<file path="config.mk">
export PLATFORM = ihp-sg13g2
export DESIGN_NAME = serial_word_ring
export DESIGN_NICKNAME = d
export VERILOG_FILES = /design/src/rtl/serial_ring_pkg.sv /design/src/rtl/serial_word_ring_counter.sv /design/src/rtl/serial_word_ring.sv
export SDC_FILE = /design/constraint.sdc
export NUM_CORES = 1
export LEC_CHECK = 0
export CORE_UTILIZATION = 55
export CTS_BUF_LIST = sg13g2_buf_16
export CTS_CLUSTER_DIAMETER = 60
export DETAILED_ROUTE_END_ITERATION = 6
export DONT_BUFFER_PORTS = 1
export PLACE_DENSITY = 0.75
export SETUP_SLACK_MARGIN = 0.05
export SLEW_MARGIN = 20
export SYNTH_ARGS = -nofsm -noshare
export SYNTH_HDL_FRONTEND = slang
export SYNTH_SLANG_ARGS = --single-unit
</file>
<file path="constraint.sdc">
create_clock -name clk -period 2.5 [get_ports clk]
set_input_delay 0.125 -clock clk [delete_from_list [all_inputs] [get_ports clk]]
set_output_delay 0.125 -clock clk [all_outputs]
set_load 0.01 [all_outputs]
</file>
<file path="src/rtl/serial_ring_pkg.sv">
// Shared types and helpers for the serial word ring.
package serial_ring_pkg;

  localparam int unsigned DEF_WORD_W     = 8;
  localparam int unsigned DEF_WORD_COUNT = 22;

  // Word type at the default width. Parameterised instances use a local typedef of the same shape.
  typedef logic [DEF_WORD_W-1:0] word_t;

  // Staging either takes one more bit or hands its completed word to the head.
  typedef enum logic {
    SEL_SHIFT  = 1'b0,
    SEL_ROTATE = 1'b1
  } ring_sel_e;

  // Index width for a count of n; never narrower than one bit.
  function automatic int unsigned idx_w(input int unsigned n);
    if (n > 32'd2) return $unsigned($clog2(n));
    return 32'd1;
  endfunction

endpackage

</file>
<file path="src/rtl/serial_word_ring_counter.sv">
// Modulo-M counter with enable, synchronous reset and a terminal-count flag.
module ring_mod_counter
  import serial_ring_pkg::*;
#(
  parameter int unsigned M = 8
) (
  input  logic                 clk,
  input  logic                 reset,
  input  logic                 en,
  output logic [idx_w(M)-1:0]  count,
  output logic                 last_c
);

  localparam int unsigned CW = idx_w(M);
  localparam logic [CW-1:0] TOP = CW'(M - 1);

  assign last_c = (count == TOP);

  // Advance when enabled, wrapping from M-1 back to 0.
  always_ff @(posedge clk) begin
    if (reset) begin
      count <= '0;
    end else if (en) begin
      count <= last_c ? '0 : count + CW'(1);
    end
  end

endmodule

</file>
<file path="src/rtl/serial_word_ring.sv">
// Serial-load circular word memory: bits enter LSB first into a staging word and the ring
// rotates once per completed word, placing that word on io_out.
// Optional feature: define SERIAL_RING_DOUT_EN to add the dout port (staging LSB).
module serial_word_ring
  import serial_ring_pkg::*;
#(
  parameter int unsigned WORD_W     = DEF_WORD_W,
  parameter int unsigned WORD_COUNT = DEF_WORD_COUNT
) (
  input  logic                           clk,
  input  logic                           reset,
  input  logic                           write,
  input  logic                           din,
  input  logic                           hold,
  output logic [WORD_W-1:0]              io_out,
  output logic [idx_w(WORD_COUNT)-1:0]   head_idx,
  output logic                           word_strobe,
  output logic                           frame_start
`ifdef SERIAL_RING_DOUT_EN
  ,
  output logic                           dout
`endif
);

  localparam int unsigned BIT_CW = idx_w(WORD_W);
  localparam int unsigned IDX_W  = idx_w(WORD_COUNT);

  typedef logic [WORD_W-1:0] ring_word_t;

  ring_word_t        ring [WORD_COUNT];
  logic [BIT_CW-1:0] bit_cnt;
  logic [IDX_W-1:0]  head_cnt;
  logic              bit_last_c;
  logic              head_last_c;
  logic              head_en_c;
  logic              bh_c;
  ring_word_t        shifted_c;
  ring_sel_e         sel_c;

  assign head_en_c = ~hold & bit_last_c;

  ring_mod_counter #(.M(WORD_W)) u_bit_cnt (
    .clk    (clk),
    .reset  (reset),
    .en     (~hold),
    .count  (bit_cnt),
    .last_c (bit_last_c)
  );

  ring_mod_counter #(.M(WORD_COUNT)) u_head_cnt (
    .clk    (clk),
    .reset  (reset),
    .en     (head_en_c),
    .count  (head_cnt),
    .last_c (head_last_c)
  );

  // Next staging value and whether this clock completes a word.
  always_comb begin
    bh_c      = ring[1][0];
    shifted_c = ring[1];
    sel_c     = SEL_SHIFT;
    if (write) bh_c = din;
    shifted_c = {bh_c, ring[1][WORD_W-1:1]};
    if (bit_last_c) sel_c = SEL_ROTATE;
  end

  // Ring storage and strobes; reset beats hold, hold freezes everything.
  always_ff @(posedge clk) begin
    if (reset) begin
      for (int unsigned k = 0; k < WORD_COUNT; k++) ring[k] <= '0;
      word_strobe <= 1'b0;
      frame_start <= 1'b0;
    end else if (hold) begin
      word_strobe <= 1'b0;
      frame_start <= 1'b0;
    end else begin
      case (sel_c)
        SEL_ROTATE: begin
          ring[0] <= shifted_c;
          for (int unsigned k = 1; k < WORD_COUNT - 1; k++) ring[k] <= ring[k+1];
          ring[WORD_COUNT-1] <= ring[0];
        end
        default: ring[1] <= shifted_c;
      endcase
      word_strobe <= (sel_c == SEL_ROTATE);
      frame_start <= (sel_c == SEL_ROTATE) && head_last_c;
    end
  end

  assign io_out   = ring[0];
  assign head_idx = head_cnt;

`ifdef SERIAL_RING_DOUT_EN
  assign dout = ring[1][0];
`endif

endmodule

</file>
<file path="ihp-sg13g2_excerpts/config.mk">
# Some lines of ihp-sg13g2/config.mk
# The design's config.mk overrides what is set with ?=.
export DONT_USE_CELLS += \
sg13g2_lgcp_1 \
sg13g2_sighold \
sg13g2_slgcp_1 \
sg13g2_dfrbp_2
export IO_PLACER_V ?= Metal2
export IO_PLACER_H ?= Metal3
export MIN_ROUTING_LAYER    ?= Metal2
export MAX_ROUTING_LAYER    ?= Metal5
</file>
<file path="ihp-sg13g2_excerpts/tech.lef">
# Some lines of ihp-sg13g2/lef/sg13g2_tech.lef
LAYER Metal2
  TYPE ROUTING ;
  DIRECTION VERTICAL ;
  PITCH 0.48 ;
  WIDTH 0.20 ;
END Metal2
LAYER Metal3
  TYPE ROUTING ;
  DIRECTION HORIZONTAL ;
  PITCH 0.42 ;
  WIDTH 0.20 ;
END Metal3
LAYER Metal4
  TYPE ROUTING ;
  DIRECTION VERTICAL ;
  PITCH 0.48 ;
  WIDTH 0.20 ;
END Metal4
LAYER Metal5
  TYPE ROUTING ;
  DIRECTION HORIZONTAL ;
  PITCH 0.42 ;
  WIDTH 0.20 ;
END Metal5
# Some lines of ihp-sg13g2/lef/sg13g2_stdcell.lef
SITE CoreSite
  CLASS CORE ;
  SIZE 0.48 BY 3.78 ;
END CoreSite
</file>
<file path="ihp-sg13g2_excerpts/setRC.tcl">
# Some lines of ihp-sg13g2/setRC.tcl
# kohm/um and pF/um, for estimates until the routed wires are extracted.
set_layer_rc -layer Metal2 -resistance 2.53519E-03 -capacitance 1.69121E-04
set_layer_rc -layer Metal3 -resistance 1.54329E-03 -capacitance 1.82832E-04
set_layer_rc -layer Metal4 -resistance 6.31424E-04 -capacitance 1.66454E-04
set_layer_rc -layer Metal5 -resistance 6.84051E-04 -capacitance 8.57431E-05
set_wire_rc -signal -resistance 2.07259E-03 -capacitance 1.73072E-04
set_wire_rc -clock -resistance 2.48603E-03 -capacitance 1.44812E-04
</file>
<file path="ihp-sg13g2_excerpts/cells.lib">
/* Parts of the Liberty data used for synthesis and timing (excerpt, values as in the source). It
   holds, for a selection of cell families, the type with the most instances after synthesis. It
   also covers part of the worst setup path after synthesis. Some of that path's arcs have their
   delay table, with only the index points near the path's slews and loads. Everything else is left
   out. */
/* ihp-sg13g2/lib/sg13g2_stdcell_typ_1p20V_25C.lib */
library (sg13g2_stdcell_typ_1p20V_25C) {
  delay_model : table_lookup;
  capacitive_load_unit (1,pf);
  leakage_power_unit : "1pW";
  time_unit : "1ns";
  voltage_unit : "1V";
  nom_temperature : 25;
  nom_voltage : 1.2;
  operating_conditions (sg13g2_stdcell_typ_1p20V_25C) {
    process : 1;
    temperature : 25;
    voltage : 1.2;
  }
  lu_table_template (TIMING_DELAY_7x7ds1) {
    variable_1 : input_net_transition;
    variable_2 : total_output_net_capacitance;
  }
  cell (sg13g2_a21oi_1) {
    area : 9.072;
    pin (Y) {
      direction : "output";
      function : "!((A1*A2)+B1)";
      timing () {
        related_pin : "A1";
        timing_sense : negative_unate;
        timing_type : combinational;
        cell_fall (TIMING_DELAY_7x7ds1) {
          index_1 ("0.0186, 0.0966, 0.174");
          index_2 ("0.001, 0.0234, 0.039");
          values ( \
            "0.0394872, 0.134277, 0.198303", \
            "0.0686326, 0.176287, 0.240891", \
            "0.0868663, 0.213236, 0.281434" \
          );
        }
      }
    }
    pin (A1) {
      direction : "input";
      capacitance : 0.00301392;
      rise_capacitance : 0.00298592;
      fall_capacitance : 0.00304192;
    }
    pin (A2) {
      direction : "input";
      capacitance : 0.00304949;
      rise_capacitance : 0.00309582;
      fall_capacitance : 0.00300316;
    }
    pin (B1) {
      direction : "input";
      capacitance : 0.00287829;
      rise_capacitance : 0.0029488;
      fall_capacitance : 0.00280779;
    }
  }
  cell (sg13g2_a22oi_1) {
    area : 10.8486;
    cell_leakage_power : 138.865;
    pin (Y) {
      direction : "output";
      function : "!((A1*A2)+(B1*B2))";
    }
    pin (A1) {
      direction : "input";
      capacitance : 0.00310361;
      rise_capacitance : 0.00308057;
      fall_capacitance : 0.00312665;
    }
    pin (A2) {
      direction : "input";
      capacitance : 0.00309569;
      rise_capacitance : 0.00314706;
      fall_capacitance : 0.00304433;
    }
    pin (B1) {
      direction : "input";
      capacitance : 0.00303787;
      rise_capacitance : 0.00317505;
      fall_capacitance : 0.0029007;
    }
    pin (B2) {
      direction : "input";
      capacitance : 0.00301539;
      rise_capacitance : 0.00307879;
      fall_capacitance : 0.002952;
    }
  }
  cell (sg13g2_buf_16) {
    area : 45.36;
    pin (X) {
      direction : "output";
      function : "A";
      timing () {
        related_pin : "A";
        timing_sense : positive_unate;
        timing_type : combinational;
        cell_fall (TIMING_DELAY_7x7ds1) {
          index_1 ("0.0186, 0.0966");
          index_2 ("0.001, 0.3744, 0.624");
          values ( \
            "0.0631229, 0.12956, 0.165312", \
            "0.100157, 0.167888, 0.203552" \
          );
        }
      }
    }
    pin (A) {
      direction : "input";
      capacitance : 0.0170499;
      rise_capacitance : 0.0173358;
      fall_capacitance : 0.016764;
    }
  }
  cell (sg13g2_buf_4) {
    area : 14.5152;
    pin (X) {
      direction : "output";
      function : "A";
      timing () {
        related_pin : "A";
        timing_sense : positive_unate;
        timing_type : combinational;
        cell_fall (TIMING_DELAY_7x7ds1) {
          index_1 ("0.0186, 0.0966, 0.174");
          index_2 ("0.001, 0.0936");
          values ( \
            "0.0624446, 0.126646", \
            "0.0998451, 0.165055", \
            "0.124525, 0.191821" \
          );
        }
      }
    }
    pin (A) {
      direction : "input";
      capacitance : 0.00370215;
      rise_capacitance : 0.0038592;
      fall_capacitance : 0.00354511;
    }
  }
  cell (sg13g2_dfrbpq_1) {
    area : 48.9888;
    cell_leakage_power : 510.516;
    pin (Q) {
      direction : "output";
      function : "IQ";
      timing () {
        related_pin : "CLK";
        timing_sense : non_unate;
        timing_type : rising_edge;
        cell_rise (TIMING_DELAY_7x7ds1) {
          index_1 ("0.0186, 0.0966, 0.174");
          index_2 ("0.001, 0.0234");
          values ( \
            "0.156312, 0.221556", \
            "0.193883, 0.259702", \
            "0.219552, 0.28525" \
          );
        }
      }
    }
    pin (CLK) {
      direction : "input";
      capacitance : 0.00276968;
      rise_capacitance : 0.00296935;
      fall_capacitance : 0.00253673;
    }
    pin (D) {
      direction : "input";
      capacitance : 0.00141962;
      rise_capacitance : 0.00140953;
      fall_capacitance : 0.00142972;
    }
    pin (RESET_B) {
      direction : "input";
      capacitance : 0.00508666;
      rise_capacitance : 0.00509659;
      fall_capacitance : 0.00507838;
    }
    ff (IQ,IQN) {
      clear : "RESET_B'";
      clocked_on : "CLK";
      next_state : "D";
    }
  }
  cell (sg13g2_inv_1) {
    area : 5.4432;
    cell_leakage_power : 63.0032;
    pin (Y) {
      direction : "output";
      function : "!(A)";
      timing () {
        related_pin : "A";
        timing_sense : negative_unate;
        timing_type : combinational;
        cell_fall (TIMING_DELAY_7x7ds1) {
          index_1 ("0.0186, 0.0966, 0.174");
          index_2 ("0.001, 0.0234");
          values ( \
            "0.0198838, 0.0721482", \
            "0.0396842, 0.11785", \
            "0.0504068, 0.151895" \
          );
        }
      }
    }
    pin (A) {
      direction : "input";
      capacitance : 0.00286745;
      rise_capacitance : 0.0029192;
      fall_capacitance : 0.00281571;
    }
  }
  cell (sg13g2_nor2b_2) {
    area : 12.7008;
    pin (Y) {
      direction : "output";
      function : "!(A+!B_N)";
      timing () {
        related_pin : "B_N";
        timing_sense : positive_unate;
        timing_type : combinational;
        cell_rise (TIMING_DELAY_7x7ds1) {
          index_1 ("0.0186, 0.0966");
          index_2 ("0.001, 0.0468, 0.078");
          values ( \
            "0.0785573, 0.213982, 0.30378", \
            "0.116584, 0.252127, 0.34221" \
          );
        }
      }
    }
    pin (A) {
      direction : "input";
      capacitance : 0.00567165;
      rise_capacitance : 0.00582798;
      fall_capacitance : 0.00551533;
    }
    pin (B_N) {
      direction : "input";
      capacitance : 0.00268047;
      rise_capacitance : 0.00272502;
      fall_capacitance : 0.00263592;
    }
  }
}
</file>
# [Cells and area after synthesis, for the excerpt's cell types]
[synth_cell_usage] lib_cell="dfrbpq_1" n=186 area_um2=9111.9
[synth_cell_usage] lib_cell="a22oi_1" n=174 area_um2=1887.7
[synth_cell_usage] lib_cell="inv_1" n=170 area_um2=925.3
[synth_cell_usage] lib_cell="buf_16" n=13 area_um2=589.7
[synth_cell_usage] lib_cell="buf_4" n=6 area_um2=87.1
[synth_cell_usage] lib_cell="a21oi_1" n=6 area_um2=54.4
[synth_cell_usage] lib_cell="nor2b_2" n=1 area_um2=12.7
[synth_cell_usage] lib_cell="other types (24)" n=86 area_um2=1074.1
[synth_cell_usage] lib_cell="total" n=642 area_um2=13742.9

# [Slew, load and delay along the worst setup path after synthesis]
# Ideal clock, no wire load.
[synth_launch] kind="register to register" launch_clock_arrival_ns=0.0000
[synth_arcs] lib_cell="dfrbpq_1" arc="CLK->Q" edges="rise->rise" input_slew_ns=0.0000 fanout=4 load_cap_pF=0.0172 arc_delay_ns=0.1944
[synth_arcs] lib_cell="nor2b_2" arc="B_N->Y" edges="rise->rise" input_slew_ns=0.0793 fanout=5 load_cap_pF=0.0173 arc_delay_ns=0.1564
[synth_arcs] lib_cell="a21oi_1" arc="A1->Y" edges="rise->fall" input_slew_ns=0.0896 fanout=1 load_cap_pF=0.0036 arc_delay_ns=0.0781
[synth_arcs] lib_cell="buf_4" arc="A->X" edges="fall->fall" input_slew_ns=0.0533 fanout=6 load_cap_pF=0.0394 arc_delay_ns=0.1059
[synth_arcs] lib_cell="buf_16" arc="A->X" edges="fall->fall" input_slew_ns=0.0452 fanout=10 load_cap_pF=0.0842 arc_delay_ns=0.0906
[synth_arcs] lib_cell="buf_8" arc="A->X" edges="fall->fall" input_slew_ns=0.0323 fanout=10 load_cap_pF=0.0304 arc_delay_ns=0.0800
[synth_arcs] lib_cell="a22oi_1" arc="A2->Y" edges="fall->rise" input_slew_ns=0.0274 fanout=1 load_cap_pF=0.0029 arc_delay_ns=0.0760
[synth_arcs] lib_cell="inv_1" arc="A->Y" edges="rise->fall" input_slew_ns=0.0660 fanout=1 load_cap_pF=0.0014 arc_delay_ns=0.0332
[synth_capture] arrival_ns=0.8147 t_required_ns=2.3821 slack_ns=1.5674

==> impl_metrics.json <==
{
  "ir_drop_uv": 9580,
  "wl_um": 20800,
  "setup_violations": 0,
  "final_cell_area_sq_mm": 0.0166,
  "final_nets": 893,
  "cts_buffer_depth": 3,
  "clock-root-buffer": "buf_16",
  "routed_via_density": 5.69,
  "layout_worst_path_cycle_share_pct": 63.8,
  "areaGrowthSynthToFinish_pct": 20.6,
  "startpoint_type": "flip-flop",
  "fmax_mhz": 627,
  "status": "complete, but fails checks",
  "drv_fanout": 1,
  "core_sq_mm": 0.0244,
  "detail-route-antenna-nets": 0,
  "yosysWarnings": 2,
  "hold_viol": 0,
  "min_path_cells": 2,
  "r2r_end": "ring[1][41]",
  "clock_sinks": 186,
  "p_leak_nw": 624,
  "clk_pin_slew_worst_paths_ns": 0.02,
  "first_iter_violations": 251,
  "cts_buffers": 49,
  "fillCellCount": 991,
  "port_buffers": 0,
  "syn_area_sq_mm": 0.0137,
  "period_minus_slack_ns": 1.60,
  "cap_violations": 0,
  "post_dp_cell_area_sq_mm": 0.0143,
  "synth_seq_cells": 186,
  "die_x_um": 193,
  "multi_input_area_sq_mm": 0.00249,
  "tapCellCount": 0,
  "die_h_um": 193,
  "postCtsResizedCells": 0,
  "cts_tree": "done",
  "wl_metal4_um": 1110,
  "antenna_found_initial": 0,
  "fp-row-count": 41,
  "worstRegToRegCells": 10,
  "yosysSeqAreaShare_pct": 66.3,
  "place_hpwl_um": 12700,
  "setup_tns_ns": 0,
  "grt_pass1_wl_um": 33900,
  "crit_required_ns": 2.66,
  "violations": "max-fanout violations",
  "grt_pass1_vias": 5216,
  "p_per_area_mw_per_mm2": 485,
  "slew_headroom_pct": 84.9,
  "rsz0062_at_grt": "no",
  "end_kind": "flip-flop",
  "synth_cells": 642,
  "r2r_start": "u_bit_cnt.count[0]",
  "worstSetupPathType": "reg -> reg",
  "finalPower_mw": 8.04,
  "regToRegSetupSlack_ns": 0.90,
  "vias": 5079,
  "place_ws_ns": 0.965,
  "worst_pin_slew_ns": 0.379,
  "wl_metal2_um": 11800,
  "hold_start": "hold",
  "fin_skew_ns": 0.00698,
  "grt_usage_pct": 7.74,
  "drive_gt1_share_pct": 6.50,
  "dr_wl_metal3_um": 7850,
  "hold_ws_ns": 0.00884,
  "ff_latch_area_sq_mm": 0.00911,
  "h-tree-depth": 5,
  "synth_cell_type_count": 31,
  "worst-path-max-fanout": 8,
  "drcViolationCount": 0,
  "slew_viol_final": 0,
  "ioPinCount": 20,
  "syn_area_per_cell_sq_um": 21.4,
  "cp.arrival_ns": 1.75,
  "antenna_cells": 0,
  "insertion_delay_ns": 0.29,
  "hold_class": "in -> reg",
  "avgRoutedWirePerCell_um": 23.3,
  "worst_slack_ns": 0.905,
  "grt_max_degree": 17,
  "place_congestion": 0.436,
  "die-area_sq_mm": 0.0373,
  "hold-path-endpoint": "u_bit_cnt.count[0]",
  "synthFlopType": "dfrbpq_1",
  "gr-total-overflow": 0,
  "initial_utilization_pct": 56.4,
  "firstDrtPassIters": 4
}
-- worst max path at each step --
stage | start | to | slack [ns] | depth (start not counted)
after CTS | u_bit_cnt.count[0] | ring[1][41] | 0.93 | 10
after global routing | u_bit_cnt.count[0] | ring[1][41] | 0.78 | 10
final | u_bit_cnt.count[0] | ring[1][41] | 0.90 | 10
after detailed placement | u_bit_cnt.count[0] | ring[1][41] | 0.97 | 10
after global placement | u_bit_cnt.count[0] | ring[1][14] | 1.06 | 10
after floorplan | u_bit_cnt.count[0] | ring[0][27] | 1.57 | 7
-- cell usage after synthesis, types with 2 or more instances --
library cell  instances  area, sq um
nor3_1                2         18.1
dfrbpq_1            186         9110
o21ai_1               3         27.2
nor2_1                5         36.3
inv_1               170          925
a22oi_1             174         1890
xnor2_1               3         43.5
a21oi_1               6         54.4
buf_1                 9         65.3
mux2_1                2         36.3
nor2b_1               5         45.4
buf_8                19          448
nand2b_2              2         29.0
nor4_1                2         21.8
buf_16               13          590
nand2_1              19          138
or2_1                 2         18.1
nand3_1               2         18.1
buf_4                 6         87.1
-- registers in the layout, indices dropped and copies added, names as in the netlist --
register,cells
frame_start,1
ring,176
u_bit_cnt.count,3
u_head_cnt.count,5
word_strobe,1
-- per-stage QoR --
step,instances,utilization (%)
floorplan,827,-
global placement,836,58.6
detailed placement,836,58.6
CTS,892,68.0
global route,892,68.0
finish,892,68.0
-- area by class of cell --
| type | instances | area share (%) |
|---|---|---|
| flip-flops and latches | 186 | 55.0 |
| multi-input cells | 236 | 15.0 |
| clock buffers | 49 | 13.4 |
| tie cells | 186 | 8.14 |
| inverters | 171 | 5.69 |
| repair buffers | 58 | 2.62 |
| clock inverters | 6 | 0.197 |
-- critical path, stage by stage, from the launching register on --
cell and delay [ns]:
dfrbpq_1 0.22, nand2b_2 0.08, nor2_2 0.10, nand2b_2 0.14, inv_8 0.05, buf_1 0.14
buf_1 0.20, buf_1 0.21, buf_1 0.19, a22oi_1 0.09, inv_1 0.06
-- placed cells by master, fill, tap and decap left out, drive strengths merged --
cell type,n
xnor2,3
buf,106
a22oi,174
nand3,2
xor2,1
nor4,2
tiehi,186
nand2b,3
nor2,6
dlygate4sd3,1
dfrbpq,186
and2,1
inv,177
a21o,1
a21oi,7
o21ai,3
nand2,20
or2,2
nor3,2
mux2,2
or3,1
nor2b,6
-- layer usage --
metal	global-route usage, %	part of all wire (%)	vias to the layer above
Metal1	-	-	2599
Metal2	21.3	57	2306
Metal3	10.2	38	172
Metal4	0.753	5.3	2
Metal5	0	0.0096	-
-- where the power goes --
| part | internal, mW | switching, mW |
|---|---|---|
| Clock | 2.84 | 1.07 |
| Sequential | 4.04 | 0.00269 |
| Combinational | 0.0129 | 0.0698 |
-- cells by family (layout without fill, tap and decap cells) --
| group | Yosys count | count (layout) | share of synthesized area (%) |
|---|---|---|---|
| and+or+nand+nor | 45 | 45 | 2.84 |
| other | 1 | 186 | 0.0528 |
| muxes | 2 | 2 | 0.264 |
| xor gates and xnor gates | 4 | 4 | 0.422 |
| AOI/OAI and AO/OA | 185 | 185 | 14.5 |
| buffers and inverters | 219 | 284 | 15.6 |
| DFF | 186 | 186 | 66.3 |
-- timing repair --
item                                   4_1_cts  5_1_grt
setup buffers                                0        0
endpoints found under the hold margin        8        0
hold buffers                                 1        0
Note: power is estimated with default switching activity, not from simulation.
